[config.mk]
export PLATFORM = asap7
export DESIGN_NAME = audio_out_buffer_flat
export DESIGN_NICKNAME = d
export VERILOG_FILES = /design/src/rtl/audio_pkg.sv /design/src/rtl/audio_out_buffer_if.sv /design/src/rtl/stereo_fifo.sv /design/src/rtl/audio_out_buffer.sv /design/src/flat_wrapper.sv
export SDC_FILE = /design/constraint.sdc
export NUM_CORES = 1
export LEC_CHECK = 0
export BUFFER_PORTS_ARGS = -buffer_cell BUFx2_ASAP7_75t_R
export CAP_MARGIN = 10
export CORE_UTILIZATION = 55
export CORNER = TC
export DETAILED_ROUTE_END_ITERATION = 8
export PLACE_DENSITY = 0.73
export RECOVER_POWER = 100
export SKIP_LAST_GASP = 1
export SLEW_MARGIN = 0
export SYNTH_ARGS = -nofsm -noshare
export SYNTH_HDL_FRONTEND = slang
export SYNTH_HIERARCHICAL = 1
export SYNTH_MINIMUM_KEEP_SIZE = 0
export SYNTH_SLANG_ARGS = --single-unit
[constraint.sdc]
# times in ps, capacitances in fF
create_clock -name CLOCK_50 -period 471 [get_ports CLOCK_50]
set_input_delay 94.2 -clock CLOCK_50 [delete_from_list [all_inputs] [get_ports CLOCK_50]]
set_output_delay 94.2 -clock CLOCK_50 [all_outputs]
set_load 2 [all_outputs]
[src/rtl/audio_pkg.sv]
// audio_pkg: shared sample types, FSM states and saturation limits for the audio output path.
package audio_pkg;
    localparam int DEF_DATA_W = 24;
    typedef struct packed {
        logic [DEF_DATA_W-1:0] left;
        logic [DEF_DATA_W-1:0] right;
    } stereo_t;
    typedef enum logic [1:0] {IDLE = 2'd0, ISSUE = 2'd1, GAP = 2'd2} state_e;
    localparam logic [DEF_DATA_W-1:0] SAT_MAX = {1'b0, {(DEF_DATA_W-1){1'b1}}};
    localparam logic [DEF_DATA_W-1:0] SAT_MIN = {1'b1, {(DEF_DATA_W-1){1'b0}}};
endpackage

[src/rtl/audio_out_buffer_if.sv]
// audio_out_buffer_if: filter-side input, CODEC write port and status of the output buffer.
interface audio_out_buffer_if #(
    parameter int DATA_W = audio_pkg::DEF_DATA_W,
    parameter int DEPTH  = 8,
    parameter int UCNT_W = 8
);
    localparam int LVL_W = $clog2(DEPTH) + 1;
    logic              in_valid;
    logic [DATA_W-1:0] in_left;
    logic [DATA_W-1:0] in_right;
    logic              in_ready;
    logic              write_ready;
    logic              write;
    logic [DATA_W-1:0] writedata_left;
    logic [DATA_W-1:0] writedata_right;
    logic [LVL_W-1:0]  level;
    logic              overflow;
    logic [UCNT_W-1:0] underrun_cnt;
    modport master (
        output in_valid, in_left, in_right, write_ready,
        input  in_ready, write, writedata_left, writedata_right, level, overflow, underrun_cnt
    );
    modport slave (
        input  in_valid, in_left, in_right, write_ready,
        output in_ready, write, writedata_left, writedata_right, level, overflow, underrun_cnt
    );
endinterface

[src/rtl/stereo_fifo.sv]
// stereo_fifo: DEPTH x W synchronous FIFO with occupancy; push when full and pop when empty are ignored.
module stereo_fifo #(
    parameter int W     = 48,
    parameter int DEPTH = 8
) (
    input  logic                   clk,
    input  logic                   rst,
    input  logic                   push,
    input  logic                   pop,
    input  logic [W-1:0]           din,
    output logic [W-1:0]           dout,
    output logic [$clog2(DEPTH):0] level,
    output logic                   full,
    output logic                   empty
);
    localparam int AW = $clog2(DEPTH);
    localparam int LW = AW + 1;
    logic [W-1:0]  mem [DEPTH];
    logic [AW-1:0] wptr, rptr;
    logic          do_push, do_pop;
    assign full    = level == LW'(DEPTH);
    assign empty   = level == '0;
    assign do_push = push && !full;
    assign do_pop  = pop && !empty;
    assign dout    = mem[rptr];
    always_ff @(posedge clk or posedge rst) begin
        if (rst) begin
            wptr  <= '0;
            rptr  <= '0;
            level <= '0;
        end else begin
            if (do_push) wptr <= wptr + AW'(1);
            if (do_pop) rptr <= rptr + AW'(1);
            level <= level + LW'(do_push) - LW'(do_pop);
        end
    end
    always_ff @(posedge clk) begin
        if (do_push) mem[wptr] <= din;
    end
endmodule

[src/rtl/audio_out_buffer.sv]
// audio_out_buffer: queues stereo pairs and issues spaced CODEC write pulses, tracking overflow/underrun.
// Optional AUD_OUT_SAT_GAIN_EN applies a saturating left shift of GAIN_SHIFT on load.
module audio_out_buffer
    import audio_pkg::*;
#(
    parameter int DATA_W     = DEF_DATA_W,
    parameter int DEPTH      = 8,
    parameter int UCNT_W     = 8,
    parameter int GAIN_SHIFT = 1
) (
    input logic          CLOCK_50,
    input logic          reset,
    audio_out_buffer_if.slave bus
);
    localparam logic [1:0] S_IDLE  = IDLE;
    localparam logic [1:0] S_ISSUE = ISSUE;
    localparam logic [1:0] S_GAP   = GAP;
    logic [1:0]          state;
    logic                wr_q, full, empty, pop;
    logic [2*DATA_W-1:0] head;
    logic [DATA_W-1:0]   ld_l, ld_r;
    function automatic logic [DATA_W-1:0] sat_gain(input logic [DATA_W-1:0] x);
        logic [DATA_W+GAIN_SHIFT-1:0] w;
        w = {{GAIN_SHIFT{x[DATA_W-1]}}, x} << GAIN_SHIFT;
        // the dropped high bits must all equal the new sign bit, otherwise clamp
        return (w[DATA_W+GAIN_SHIFT-1:DATA_W-1] == '0 || &w[DATA_W+GAIN_SHIFT-1:DATA_W-1]) ? w[DATA_W-1:0] :
               w[DATA_W+GAIN_SHIFT-1] ? {1'b1, {(DATA_W-1){1'b0}}} : {1'b0, {(DATA_W-1){1'b1}}};
    endfunction
`ifdef AUD_OUT_SAT_GAIN_EN
    assign ld_l = sat_gain(head[2*DATA_W-1:DATA_W]);
    assign ld_r = sat_gain(head[DATA_W-1:0]);
`else
    assign ld_l = head[2*DATA_W-1:DATA_W];
    assign ld_r = head[DATA_W-1:0];
`endif
    stereo_fifo #(.W(2*DATA_W), .DEPTH(DEPTH)) u_fifo (
        .clk(CLOCK_50), .rst(reset), .push(bus.in_valid), .pop(pop),
        .din({bus.in_left, bus.in_right}), .dout(head), .level(bus.level), .full(full), .empty(empty)
    );
    assign bus.in_ready = !full;
    assign pop = state == S_IDLE && bus.write_ready && !empty;
    always_ff @(posedge CLOCK_50 or posedge reset) begin
        if (reset) begin
            state               <= S_IDLE;
            wr_q                <= 1'b0;
            bus.write           <= 1'b0;
            bus.writedata_left  <= '0;
            bus.writedata_right <= '0;
            bus.overflow        <= 1'b0;
            bus.underrun_cnt    <= '0;
        end else begin
            wr_q      <= bus.write_ready;
            state     <= pop ? S_ISSUE : state == S_ISSUE ? S_GAP : S_IDLE;
            bus.write <= pop;
            if (bus.in_valid && full) bus.overflow <= 1'b1;
            if (state == S_IDLE && bus.write_ready && !wr_q && empty && !(&bus.underrun_cnt))
                bus.underrun_cnt <= bus.underrun_cnt + UCNT_W'(1);
            if (pop) begin
                bus.writedata_left  <= ld_l;
                bus.writedata_right <= ld_r;
            end
        end
    end
endmodule

[src/flat_wrapper.sv]
// flat-port wrapper written by rule: the top's interface ports become plain ports
module audio_out_buffer_flat import audio_pkg::*;
#(
    parameter int DATA_W     = DEF_DATA_W,
    parameter int DEPTH      = 8,
    parameter int UCNT_W     = 8,
    parameter int GAIN_SHIFT = 1
)
  (CLOCK_50, reset, bus_in_valid, bus_in_left, bus_in_right, bus_write_ready, bus_in_ready, bus_write, bus_writedata_left, bus_writedata_right, bus_level, bus_overflow, bus_underrun_cnt);
  audio_out_buffer_if #(.DATA_W(DATA_W), .DEPTH(DEPTH), .UCNT_W(UCNT_W)) bus_i ();
  input logic CLOCK_50;
  input logic reset;
  input wire logic [$bits(bus_i.in_valid)-1:0] bus_in_valid;
  input wire logic [$bits(bus_i.in_left)-1:0] bus_in_left;
  input wire logic [$bits(bus_i.in_right)-1:0] bus_in_right;
  input wire logic [$bits(bus_i.write_ready)-1:0] bus_write_ready;
  output wire logic [$bits(bus_i.in_ready)-1:0] bus_in_ready;
  output wire logic [$bits(bus_i.write)-1:0] bus_write;
  output wire logic [$bits(bus_i.writedata_left)-1:0] bus_writedata_left;
  output wire logic [$bits(bus_i.writedata_right)-1:0] bus_writedata_right;
  output wire logic [$bits(bus_i.level)-1:0] bus_level;
  output wire logic [$bits(bus_i.overflow)-1:0] bus_overflow;
  output wire logic [$bits(bus_i.underrun_cnt)-1:0] bus_underrun_cnt;
  assign bus_i.in_valid = bus_in_valid;
  assign bus_i.in_left = bus_in_left;
  assign bus_i.in_right = bus_in_right;
  assign bus_i.write_ready = bus_write_ready;
  assign bus_in_ready = bus_i.in_ready;
  assign bus_write = bus_i.write;
  assign bus_writedata_left = bus_i.writedata_left;
  assign bus_writedata_right = bus_i.writedata_right;
  assign bus_level = bus_i.level;
  assign bus_overflow = bus_i.overflow;
  assign bus_underrun_cnt = bus_i.underrun_cnt;
  audio_out_buffer #(.DATA_W(DATA_W), .DEPTH(DEPTH), .UCNT_W(UCNT_W), .GAIN_SHIFT(GAIN_SHIFT)) u_core (.CLOCK_50(CLOCK_50), .reset(reset), .bus(bus_i));
endmodule
[asap7_excerpts/config.mk]
# Some lines of asap7/config.mk
# A value set with ?= is a default, which the design's own settings replace.
export DONT_USE_CELLS          = *x1p*_ASAP7* *xp*_ASAP7*
export DONT_USE_CELLS          += SDF* ICG*
export IO_PLACER_H             ?= M4
export IO_PLACER_V             ?= M5
export PLACE_DENSITY ?= 0.60
export MIN_ROUTING_LAYER       ?= M2
export MIN_CLK_ROUTING_LAYER   ?= M4
export MAX_ROUTING_LAYER       ?= M7
[asap7_excerpts/tech.lef]
# Some lines of asap7/lef/asap7_tech_1x_201209.lef
LAYER M2
  TYPE ROUTING ;
  DIRECTION HORIZONTAL ;
  WIDTH 0.018 ;
  PITCH 0.045 0.036 ;
END M2
LAYER M3
  TYPE ROUTING ;
  DIRECTION VERTICAL ;
  PITCH 0.036 ;
  WIDTH 0.018 ;
END M3
LAYER M4
  TYPE ROUTING ;
  DIRECTION HORIZONTAL ;
  PITCH 0.048 ;
  WIDTH 0.024 ;
END M4
LAYER M5
  TYPE ROUTING ;
  DIRECTION VERTICAL ;
  PITCH 0.048 ;
  WIDTH 0.024 ;
END M5
LAYER M6
  TYPE ROUTING ;
  DIRECTION HORIZONTAL ;
  PITCH 0.064 ;
  WIDTH 0.032 ;
END M6
LAYER M7
  TYPE ROUTING ;
  DIRECTION VERTICAL ;
  PITCH 0.064 ;
  WIDTH 0.032 ;
  TYPE ROUTING ;
  DIRECTION VERTICAL ;
END M7
# Some lines of asap7/lef/asap7sc7p5t_28_R_1x_220121a.lef
SITE asap7sc7p5t
  CLASS CORE ;
  SIZE 0.054 BY 0.270 ;
END asap7sc7p5t
[asap7_excerpts/setRC.tcl]
# Some lines of asap7/setRC.tcl
# kohm/um and fF/um, for estimates until the routed wires are extracted.
set_layer_rc -layer M2 -resistance 4.62311E-02 -capacitance 1.84542E-01
set_layer_rc -layer M3 -resistance 3.63251E-02 -capacitance 1.53955E-01
set_layer_rc -layer M4 -resistance 2.03083E-02 -capacitance 1.89434E-01
set_layer_rc -layer M5 -resistance 1.93005E-02 -capacitance 1.71593E-01
set_layer_rc -layer M6 -resistance 1.18619E-02 -capacitance 1.76146E-01
set_layer_rc -layer M7 -resistance 1.25311E-02 -capacitance 1.47030E-01
set_wire_rc -signal -resistance 3.23151E-02 -capacitance 1.73323E-01
set_wire_rc -clock -resistance 5.13971E-02 -capacitance 1.44549E-01
[asap7_excerpts/cells.lib]
/* Parts of the Liberty data used for synthesis and timing (excerpt, values as in the source). It
   holds, for a selection of cell families, the type with the most instances after synthesis (run
   1). It also covers part of the worst setup path after layout (run 1). Some of that path's arcs
   have their delay table, with only the index points near the path's slews and loads. Of an arc's
   conditions, only those that set its delay on the path are kept. Further tables are examples, with
   their first few index points only. All files have the units and conditions of the first. Other
   cells, attributes and tables are omitted. */
/* asap7/lib/NLDM/asap7sc7p5t_AO_RVT_TT_nldm_211120.lib.gz */
library (asap7sc7p5t_AO_RVT_TT_nldm_211120) {
  delay_model : table_lookup;
  capacitive_load_unit (1,ff);
  leakage_power_unit : "1pW";
  time_unit : "1ps";
  voltage_unit : "1V";
  nom_temperature : 25;
  nom_voltage : 0.7;
  operating_conditions (PVT_0P7V_25C) {
    process : 1;
    temperature : 25;
    voltage : 0.7;
  }
  lu_table_template (delay_template_7x7_x1) {
    variable_1 : input_net_transition;
    variable_2 : total_output_net_capacitance;
  }
  power_lut_template (power_template_7x7_x1) {
    variable_1 : input_transition_time;
    variable_2 : total_output_net_capacitance;
  }
  cell (AO21x1_ASAP7_75t_R) {
    area : 0.08748;
    leakage_power () {
      value : 121.333;
    }
    pin (Y) {
      direction : output;
      function : "(A1 * A2) + (B)";
      timing () {
        related_pin : "B";
        timing_sense : positive_unate;
        timing_type : combinational;
        when : "(!A1 * A2)";
        cell_rise (delay_template_7x7_x1) {
          index_1 ("10, 20, 40");
          index_2 ("0.72, 1.44");
          values ( \
            "15.5146, 18.6053", \
            "18.483, 21.5831", \
            "22.6296, 25.7789" \
          );
        }
      }
      internal_power () {
        related_pin : "B";
        when : "(!A1 * !A2)";
        rise_power (power_template_7x7_x1) {
          index_1 ("5, 10");
          index_2 ("0.72, 1.44");
          values ( \
            "0.101072, 0.105126", \
            "0.096912, 0.100737" \
          );
        }
      }
    }
    pin (A1) {
      direction : input;
      capacitance : 0.556025;
    }
    pin (A2) {
      direction : input;
      capacitance : 0.57002;
    }
    pin (B) {
      direction : input;
      capacitance : 0.570737;
    }
  }
}
/* asap7/lib/NLDM/asap7sc7p5t_INVBUF_RVT_TT_nldm_220122.lib.gz */
library (asap7sc7p5t_INVBUF_RVT_TT_nldm_211120) {
  lu_table_template (delay_template_7x7_x1) {
    variable_1 : input_net_transition;
    variable_2 : total_output_net_capacitance;
  }
  cell (BUFx2_ASAP7_75t_R) {
    area : 0.0729;
    leakage_power () {
      value : 136.426;
    }
    pin (Y) {
      direction : output;
      function : "A";
    }
    pin (A) {
      direction : input;
      capacitance : 0.534279;
    }
  }
  cell (BUFx3_ASAP7_75t_R) {
    area : 0.08748;
    pin (Y) {
      direction : output;
      function : "A";
      timing () {
        related_pin : "A";
        timing_sense : positive_unate;
        timing_type : combinational;
        cell_rise (delay_template_7x7_x1) {
          index_1 ("20, 40, 80");
          index_2 ("46.08, 92.16");
          values ( \
            "80.6707, 141.619", \
            "85.9752, 146.954", \
            "93.3083, 154.336" \
          );
        }
      }
    }
    pin (A) {
      direction : input;
      capacitance : 0.62959;
    }
  }
  cell (INVx1_ASAP7_75t_R) {
    area : 0.04374;
    leakage_power () {
      value : 51.1588;
    }
    pin (Y) {
      direction : output;
      function : "!A";
    }
    pin (A) {
      direction : input;
      capacitance : 0.619928;
    }
  }
}
/* asap7/lib/NLDM/asap7sc7p5t_OA_RVT_TT_nldm_211120.lib.gz */
library (asap7sc7p5t_OA_RVT_TT_nldm_211120) {
  lu_table_template (delay_template_7x7_x1) {
    variable_1 : input_net_transition;
    variable_2 : total_output_net_capacitance;
  }
  cell (OA211x2_ASAP7_75t_R) {
    area : 0.11664;
    pin (Y) {
      direction : output;
      function : "(A1 * B * C) + (A2 * B * C)";
      timing () {
        related_pin : "A2";
        timing_sense : positive_unate;
        timing_type : combinational;
        cell_rise (delay_template_7x7_x1) {
          index_1 ("40, 80, 160");
          index_2 ("2.88, 5.76");
          values ( \
            "39.7212, 46.6285", \
            "47.622, 54.6366", \
            "58.2052, 65.3006" \
          );
        }
      }
    }
    pin (A1) {
      direction : input;
      capacitance : 0.488092;
    }
    pin (A2) {
      direction : input;
      capacitance : 0.516908;
    }
    pin (B) {
      direction : input;
      capacitance : 0.393812;
    }
    pin (C) {
      direction : input;
      capacitance : 0.404454;
    }
  }
}
/* asap7/lib/NLDM/asap7sc7p5t_SEQ_RVT_TT_nldm_220123.lib */
library (asap7sc7p5t_SEQ_RVT_TT_nldm_220123) {
  lu_table_template (delay_template_7x7) {
    variable_1 : input_net_transition;
    variable_2 : total_output_net_capacitance;
  }
  power_lut_template (passive_power_template_7x1) {
    variable_1 : input_transition_time;
  }
  cell (DFFASRHQNx1_ASAP7_75t_R) {
    area : 0.37908;
    pin (QN) {
      direction : output;
      function : "IQN";
      timing () {
        related_pin : "CLK";
        timing_sense : non_unate;
        timing_type : rising_edge;
        cell_fall (delay_template_7x7) {
          index_1 ("10, 20");
          index_2 ("2.88, 5.76, 11.52");
          values ( \
            "68.9454, 82.3745, 103.994", \
            "72.3062, 85.7377, 107.359" \
          );
        }
      }
    }
    pin (CLK) {
      direction : input;
      capacitance : 0.462899;
    }
    pin (D) {
      direction : input;
      capacitance : 0.561679;
    }
    pin (RESETN) {
      direction : input;
      capacitance : 0.73979;
    }
    pin (SETN) {
      direction : input;
      capacitance : 1.07945;
    }
    ff (IQN,IQNN) {
      clear : "!SETN";
      clocked_on : "CLK";
      next_state : "!D";
      preset : "!RESETN";
    }
  }
  cell (DFFHQNx1_ASAP7_75t_R) {
    area : 0.2916;
    leakage_power () {
      value : 229.737;
    }
    pin (QN) {
      direction : output;
      function : "IQN";
    }
    pin (CLK) {
      direction : input;
      capacitance : 0.474736;
      internal_power () {
        when : "(!D * !QN)";
        fall_power (passive_power_template_7x1) {
          index_1 ("5, 10, 20");
          values ( \
            "0.573837, 0.570405, 0.564506" \
          );
        }
      }
    }
    pin (D) {
      direction : input;
      capacitance : 0.558822;
    }
    ff (IQN,IQNN) {
      clocked_on : "CLK";
      next_state : "!D";
    }
  }
}
/* asap7/lib/NLDM/asap7sc7p5t_SIMPLE_RVT_TT_nldm_211120.lib.gz */
library (asap7sc7p5t_SIMPLE_RVT_TT_nldm_211120) {
  lu_table_template (delay_template_7x7_x1) {
    variable_1 : input_net_transition;
    variable_2 : total_output_net_capacitance;
  }
  cell (AND3x1_ASAP7_75t_R) {
    area : 0.08748;
    leakage_power () {
      value : 100.76;
    }
    pin (Y) {
      direction : output;
      function : "(A * B * C)";
      timing () {
        related_pin : "C";
        timing_sense : positive_unate;
        timing_type : combinational;
        cell_rise (delay_template_7x7_x1) {
          index_1 ("160, 320");
          index_2 ("0.72, 1.44");
          values ( \
            "39.6781, 43.7865", \
            "48.1156, 52.6303" \
          );
        }
      }
    }
    pin (A) {
      direction : input;
      capacitance : 0.589755;
    }
    pin (B) {
      direction : input;
      capacitance : 0.553015;
    }
    pin (C) {
      direction : input;
      capacitance : 0.55229;
    }
  }
  cell (NAND3x1_ASAP7_75t_R) {
    area : 0.16038;
    pin (Y) {
      direction : output;
      function : "(!A) + (!B) + (!C)";
      timing () {
        related_pin : "C";
        timing_sense : negative_unate;
        timing_type : combinational;
        cell_rise (delay_template_7x7_x1) {
          index_1 ("20, 40, 80");
          index_2 ("5.76, 11.52, 23.04");
          values ( \
            "40.2917, 63.1723, 108.762", \
            "47.869, 70.7125, 116.105", \
            "63.0494, 86.2338, 131.619" \
          );
        }
      }
    }
    pin (A) {
      direction : input;
      capacitance : 1.29358;
    }
    pin (B) {
      direction : input;
      capacitance : 1.26033;
    }
    pin (C) {
      direction : input;
      capacitance : 1.208;
    }
  }
}
* Use of the excerpt's cells after synthesis (run 1) *
cells by type
  library cell      count  area of all instances (µm²)
  DFFHQNx1          384    111.974
  AO21x1            373    32.630
  INVx1             312    13.647
  AND3x1            197    17.234
  BUFx2             151    11.008
  OA211x2           147    17.146
  DFFASRHQNx1       70     26.536
  BUFx3             28     2.449
  other types (24)  793    80.715
  total             2455   313.339

* Worst setup path after layout (run 1), arc by arc *
With extracted wires. A load is pins plus wire; the timer also models wire resistance, so a delay can differ from the table's value at that load.

start of the path
  path kind = flip-flop to flip-flop
  clock arrival at the launching flip-flop = 95.1 ps

arcs
  library cell  timing arc  edges         input wire delay (ps)  input slew (ps)  fanout  load capacitance (fF)  cell delay (ps)
  DFFASRHQNx1   CLK to QN   rise to fall  0.0                    17.3             7       5.74                   84.6
  NAND3x1       C to Y      fall to rise  0.3                    57.5             8       6.82                   58.4
  OA211x2       A2 to Y     rise to rise  1.2                    78.9             3       3.68                   49.0
  BUFx3         A to Y      rise to rise  0.5                    25.9             78      82.81                  117.3
  AND3x1        C to Y      rise to rise  31.4                   286.1            1       0.65                   45.9
  AO21x1        B to Y      rise to rise  0.0                    16.5             1       0.68                   17.3

end of the path
  data arrival time = 501.2 ps
  data required time = 547.9 ps
  path slack = 46.7 ps

==> reports/qor.csv, run 1 <==
stage,metric,value,unit
layout,nets@finish,2548,
grt,Overflow after GRT,0,
route,Detailed Routing Iterations Pass 1,4,
floorplanning,FP Rows,88,
status,status,finished with violations,
power,P_leak,256.5,nW
grt,largest net degree at the start of global routing,101,
cts,Num CTS Buffers,25,
logic_synthesis,Post-Syn Area per Cell,0.1276,µm²
timing,setup violators final,0,
logic_synthesis,register area share after synthesis,0.4420,
flow_run,max cap viols,0,
logic_synthesis,async set-or-reset flop fraction in the synthesized netlist,0.1542,
timing,Tmin final,424.3,ps
floorplanning,height of the die,25.87,µm
grt,vias in the first global route,19490,
logic_synthesis,Synth top area share,0.3574,
setup_path,critical path arrival,501,ps
layout,share of post-route cells with drive strength above 1,0.2352,
timing,fmax,2357,MHz
timing,Fin. Hold Viols,0,
timing,fin. max-slew vios,38,
logic_synthesis,most frequent cell after synthesis,DFFHQNx1,
worst_hold_path,Worst Hold Class,primary input to flop,
route,drt total wl,7159,µm
place,PortBufs,114,
logic_synthesis,Seq cells post-synth,454,
power,Peak supply drop,7.657,mV
route,Vias/cell,8.260,
logic_synthesis,"area leader, netlist",DFFHQNx1,
timing,RSZ-0062 raised after global routing,false,
timing,period utilization,0.9008,
floorplanning,Initial Utilization,0.5538,
grt,global-route wire length before repair,10660,µm
setup_path,crit path cell chain,NAND3x1 -> OA211x2 -> BUFx3 -> AND3x1 -> AO21x1,
layout,Area Overhead vs Synth,3.955,%
cts,worst-case clock buffer depth,3,
power,Total Power,6.388,mW
floorplanning,die area,669.2,µm²
floorplanning,I/O Pins,115,
setup_path,Crit. End Element,flop,
timing,Worst Max-Slew Pin Slew,363.9,ps
setup_path,CP required,548,ps
setup_path,CP max stage delay,117,ps
logic_synthesis,main area contributors after synthesis,"DFFHQNx1 (36%), AO21x1 (10%), DFFASRHQNx1 (8.5%)",
setup_path,Worst Setup Path Type,flop to flop,
route,DRC violations left,0,
grt,gr usage total,0.1237,
cts,clock latency on the worst-skew pair,101,ps
route,routed len/inst,2.662,µm
route,DR iter-0 viols,509,
timing,Fin Setup TNS,0,ps
floorplanning,floorplan die width,25.87,µm
setup_path,CP startpoint kind,flop,
logic_synthesis,Yosys Warn Count,34,
place,pre-CTS setup slack,105.0,ps
route,Final ANT Viol Nets,0,
timing,worst rel slew slack,-0.1373,
logic_synthesis,"Cell Area, Synth",313.3,µm²
place,post-DP HPWL,3946,µm
cts,clock-pin slew on the worst setup and hold paths,18,ps
route,M2 Routed Length,2635,µm
setup_path,critical-path maximum fanout,78,
logic_synthesis,most frequently used flop master after synthesis,DFFHQNx1,
timing,Worst Skew,12.40,ps
cts,CTS tree,done,
route,routed wl M3,3523,µm
floorplanning,Core Footprint,565.8,µm²
route,via count,22210,
cts,clock sink count,454,
cts,depth of the CTS H-tree,1,
logic_synthesis,synth unique cells,32,
cts,post-CTS sizing,0,
power,PD cells,19610,nW/µm²
logic_synthesis,cells after synthesis,2455,
logic_synthesis,commonest cells in the synthesized netlist,"DFFHQNx1 (384), AO21x1 (373), INVx1 (312)",
place,gp weighted congestion,0.5595,
timing,Setup WS post-layout,46.74,ps
setup_path,CP max stage cell,BUFx3,
layout,diode count,0,
route,DR WL M4,839,µm
status,violated checks,max-slew violations,
cts,root buffer cell,BUFx8,
[metal layers]
| layer | share of wire | track usage | up-vias |
|---|---|---|---|
| M1 | - | - | 8209 |
| M2 | 0.37 | 0.2991 | 12280 |
| M3 | 0.49 | 0.2613 | 1570 |
| M4 | 0.12 | 0.01879 | 148 |
| M5 | 0.022 | 0.02083 | 0 |
| M6 | 0 | 0 | 0 |
| M7 | 0 | 0 | - |
[power breakdown]
group,internal (mW),switching [mW],total [mW]
registers,2.14,0.336,2.48
logic,1.51,1.56,3.07
clock network,0.443,0.399,0.841
[path summary, 6_finish.rpt]
kind	from	to	slack [ps]	depth (start not counted)
worst min-delay path	bus_write_ready	u_core/wr_q	23	2
min in group asynchronous	reset	u_core/u_fifo/wptr[1]	28	2
worst min register to register	u_core/bus.underrun_cnt[7]	u_core/bus.underrun_cnt[7]	59	1
worst max register to register	u_core/u_fifo/level[1]	u_core/u_fifo/mem[7][9]	47	5
max in group asynchronous	reset	u_core/bus.writedata_right[4]	189	3
worst max-delay path	u_core/u_fifo/level[1]	u_core/u_fifo/mem[7][9]	47	5
[critical path: cells and delay by family (launching register included)]
kind,cells,cell delay (ps)
buffers and inverters,1,117
AO/OA/AOI/OAI,2,66
flip-flops,1,85
AND/OR/NAND/NOR,2,104
[state kept, by name, indices dropped and copies added (netlist names)]
signal and count:
u_core/u_fifo/mem 384, u_core/bus.writedata_left 24, u_core/bus.writedata_right 24, u_core/bus.underrun_cnt 8, u_core/u_fifo/level 4, u_core/u_fifo/rptr 3, u_core/u_fifo/wptr 3, u_core/state 2
u_core/bus.overflow 1, u_core/wr_q 1
[logic make-up after synthesis]
family          synth area share
simple gates              0.1654
compound gates            0.2816
buf+inv                   0.1039
xor+xnor                0.006142
flops                     0.4420
other cells            0.0002792
fa+ha+maj              0.0006514
[through the flow]
step | cells | hold slack (ps) | util | cell area (µm²)
floorplan | 2523 | 56.53 | - | 316.3
global placement | 2643 | 59.82 | 0.5585 | 316.0
detailed placement | 2643 | 59.81 | 0.5585 | 316.0
CTS | 2688 | 1.015 | 0.5768 | 326.4
global route | 2689 | 16.51 | 0.5757 | 325.7
finish | 2689 | 22.74 | 0.5757 | 325.7
[what timing repair did]
item	CTS	global route
setup endpoints to repair	0	0
hold buffers	0	1
setup buffers	0	0
hold endpoints to repair	0	1
[layout make-up]
class	count	area (µm²)
tie	70	3.062
inverter	315	13.81
clock inverter	5	0.3937
clock buffer	40	9.958
fill	2922	240.1
timing repair buffer	159	12.87
multi-input combinational	1470	142.0
sequential	454	138.5
tap	176	5.132
[cell usage in the layout, fill, tap and decap left out, types with 101 or more instances in the layout]
master	count
AND3x1	197
AO21x1	373
AO21x2	109
AOI21x1	145
BUFx2	136
DFFHQNx1	384
INVx1	313
NAND2x1	149
NOR2x1	104
OA211x2	147
OA21x2	101
OR3x1	101
(Power assumes the default switching activity.)
==> inputs of run 2 (changes only) <==
--- a/config.mk
+++ b/config.mk
@@ -10,7 +10,7 @@
 export CORE_UTILIZATION = 55
 export CORNER = TC
 export DETAILED_ROUTE_END_ITERATION = 8
-export PLACE_DENSITY = 0.73
+export PLACE_DENSITY = 0.76
 export RECOVER_POWER = 100
 export SKIP_LAST_GASP = 1
 export SLEW_MARGIN = 0
==> constraint.sdc (replaced) <==
# times in ps, capacitances in fF
create_clock -name CLOCK_50 -period 380 [get_ports CLOCK_50]
set_input_delay 76 -clock CLOCK_50 [delete_from_list [all_inputs] [get_ports CLOCK_50]]
set_output_delay 76 -clock CLOCK_50 [all_outputs]
set_load 2 [all_outputs]
==> reports/qor.csv, run 2 (synthesis gave the netlist of run 1 again) <==
stage,metric,value,unit,change
timing,RSZ-0062 raised after global routing,false,,
power,internal power,5.086,mW,+24%
grt,Overflow after GRT,0,,unchanged
setup_path,CP dominant cell by count,OA21x2,,
cts,CTS tree,done,,
grt,grt peak-use layer,M2,,
layout,nets@finish,2563,,+0.59%
cts,post-CTS sizing,0,,unchanged
grt,largest net degree at the start of global routing,105,,+4.0%
power,sw power,2.889,mW,+26%
power,Peak supply drop,12.06,mV,+57%
power,clock group share of total power,0.134,,+0.002
layout,area occupied by multi-input gates,142.1,µm²,about the same
route,via count,22400,,+0.86%
timing,Tmin final,375.7,ps,-48.51 ps
floorplanning,I/O Pins,115,,unchanged
place,post-DP HPWL,4057,µm,+2.8%
timing,Worst Skew,10.80,ps,-1.602 ps
grt,vias in the first global route,20060,,+2.9%
cts,clock sink count,454,,unchanged
setup_path,CP max stage cell,DFFASRHQNx1,,
layout,Largest regs,"u_core/u_fifo/mem (384), u_core/bus.writedata_left (24), u_core/bus.writedata_right (24)",,
layout,diode count,0,,unchanged
floorplanning,die area,669.2,µm²,unchanged
route,routed len/inst,2.666,µm,+0.14%
route,Detailed Routing Iterations Pass 1,4,,unchanged
layout,fin cells,2705,,+0.60%
route,Final ANT Viol Nets,0,,unchanged
place,PortBufs,114,,unchanged
floorplanning,Initial Utilization,0.5538,,unchanged
worst_hold_path,Worst Hold Class,primary input to flop,,
timing,fin. max-slew vios,0,,-100%
setup_path,Crit. End Element,flop,,
floorplanning,Core Footprint,565.8,µm²,unchanged
grt,gr usage total,0.1256,,+0.001927
flow_run,max cap viols,0,,unchanged
layout,Reg with most FFs,u_core/u_fifo/mem,,
floorplanning,floorplan die width,25.87,µm,unchanged
setup_path,flop2flop setup slack,4,ps,-42 ps
power,sequential power share,0.384,,-0.004
timing,fmax,2661,MHz,+13%
timing,Worst Max-Slew Pin Slew,281.9,ps,-82.06 ps
power,P_leak,258.8,nW,+0.88%
layout,max FFs per register,384,,unchanged
setup_path,CP startpoint kind,flop,,
power,Comb pwr share,0.483,,+0.003
route,drt total wl,7212,µm,+0.74%
cts,root buffer cell,BUFx8,,
place,gp weighted congestion,0.5719,,+2.2%
floorplanning,height of the die,25.87,µm,unchanged
cts,clock latency on the worst-skew pair,99,ps,about the same
cts,Num CTS Buffers,25,,unchanged
status,status,"finished, final reports clean",,
timing,Fin. Hold Viols,0,,unchanged
layout,fillers,2893,,-0.99%
grt,M2 usage,0.3083,,+0.009211
place,Inst Count DP,2656,,+0.49%
layout,share of post-route cells with drive strength above 1,0.2408,,+0.005630
layout,"commonest non-fill, non-tap cell in the layout",DFFHQNx1,,
cts,worst-case clock buffer depth,3,,unchanged
setup_path,critical-path maximum fanout,104,,+33%
setup_path,CP max stage delay,70,ps,-48 ps
timing,Fin Setup TNS,0,ps,unchanged
route,Vias/cell,8.282,,+0.27%
layout,"commonest cells after routing, fill and taps aside","DFFHQNx1 (384), AO21x1 (373), INVx1 (312), AND3x1 (197), NAND2x1 (149)",,
grt,M4 usage in global routing,0.02391,,+0.005115
timing,period utilization,0.9888,,+0.08805
layout,Area Overhead vs Synth,4.569,%,
setup_path,critical path arrival,450,ps,-51 ps
route,DRC violations left,0,,unchanged
timing,worst rel slew slack,0.1192,,+0.2565
floorplanning,FP Rows,88,,unchanged
timing,setup violators final,0,,unchanged
setup_path,crit path cell chain,BUFx6f -> NAND2x1 -> OA211x2 -> AO21x1 -> OA21x2 -> OR3x1 -> OA21x2,,
cts,clock-pin slew on the worst setup and hold paths,22,ps,+4 ps
grt,GRT M3 Usage,0.2615,,about the same
grt,global-route wire length before repair,10900,µm,+2.2%
setup_path,Worst Setup Path Type,flop to flop,,
power,PD cells,24340,nW/µm²,+24%
cts,depth of the CTS H-tree,1,,unchanged
power,sw frac,0.3622,,+0.002943
layout,storage element area,138.5,µm²,unchanged
route,DR iter-0 viols,640,,+26%
setup_path,CP required,455,ps,-93 ps
run 2: cell count changes in the layout (fill, tap and decap cells not counted), moves of 2 or more:
cell	delta
BUFx3	+10
INVx3	-3
BUFx8	+2
BUFx10	-4
BUFx4f	+4
INVx4	+2
run 2: timing repair:
item,CTS,global route
hold buffers,3,0
hold endpoints to repair,10,0
endpoints found under the setup margin,0,0
setup buffers,0,0
run 2: final cells by class:
cell class	instances	area share
Clock buffer	39	0.03013
Clock inverter	7	0.003070
Inverter	315	0.04218
Multi-Input combinational cell	1470	0.4338
Sequential cell	454	0.4227
Tap cell	176	0.01566
Tie cell	70	0.009345
Timing Repair Buffer	174	0.04312
run 2: through the flow:
step | instance area (µm²) | worst slack [ps] | power (mW) | util | hold slack [ps]
2_1_floorplan | 316.6 | 0.4330 | 6.518 | - | 56.53
3_3_place_gp | 317.4 | 54.55 | 6.878 | 0.5609 | 59.87
3_5_place_dp | 317.4 | 54.27 | 6.938 | 0.5609 | 59.79
4_1_cts | 328.5 | 18.32 | 7.966 | 0.5805 | 2.109
5_1_grt | 327.7 | 3.360 | 8.205 | 0.5791 | 3.232
6_report | 327.7 | 4.255 | 7.975 | 0.5791 | 5.796
run 2: power by group through the flow:
stage / logic (mW) / registers (mW) / clock network (mW)
2_1_floorplan: 3.44 / 3.08 / 0
3_3_place_gp: 3.77 / 3.11 / 0
3_5_place_dp: 3.82 / 3.12 / 0
4_1_cts: 3.84 / 3.07 / 1.06
5_1_grt: 4.01 / 3.09 / 1.10
6_report: 3.85 / 3.06 / 1.07
run 2: final timing paths:
check / from / end / cells after the start
max in group asynchronous: reset / u_core/bus.overflow / 4
worst max-delay path: u_core/u_fifo/rptr[1] / u_core/bus.writedata_right[21] / 7
worst min-delay path: bus_in_right[18] / u_core/u_fifo/mem[0][18] / 2
min in group asynchronous: reset / u_core/u_fifo/wptr[2] / 3
worst min register to register: u_core/bus.underrun_cnt[7] / u_core/bus.underrun_cnt[7] / 1
worst max register to register: u_core/u_fifo/rptr[1] / u_core/bus.writedata_right[21] / 7
run 2: per-layer routing:
layer  wire (µm)  vias up
M2          2595    12340
M6             0        0
M1             -     8239
M7             0        -
M3          3534     1666
M5           129        0
M4           953      154
run 2: critical path: cells and delay by family, from the launching register on:
kind                   cells  cell delay, ps
buffers and inverters      1              44
AO/OA/AOI/OAI              4              95
AND/OR/NAND/NOR            2              65
flip-flops                 1              70
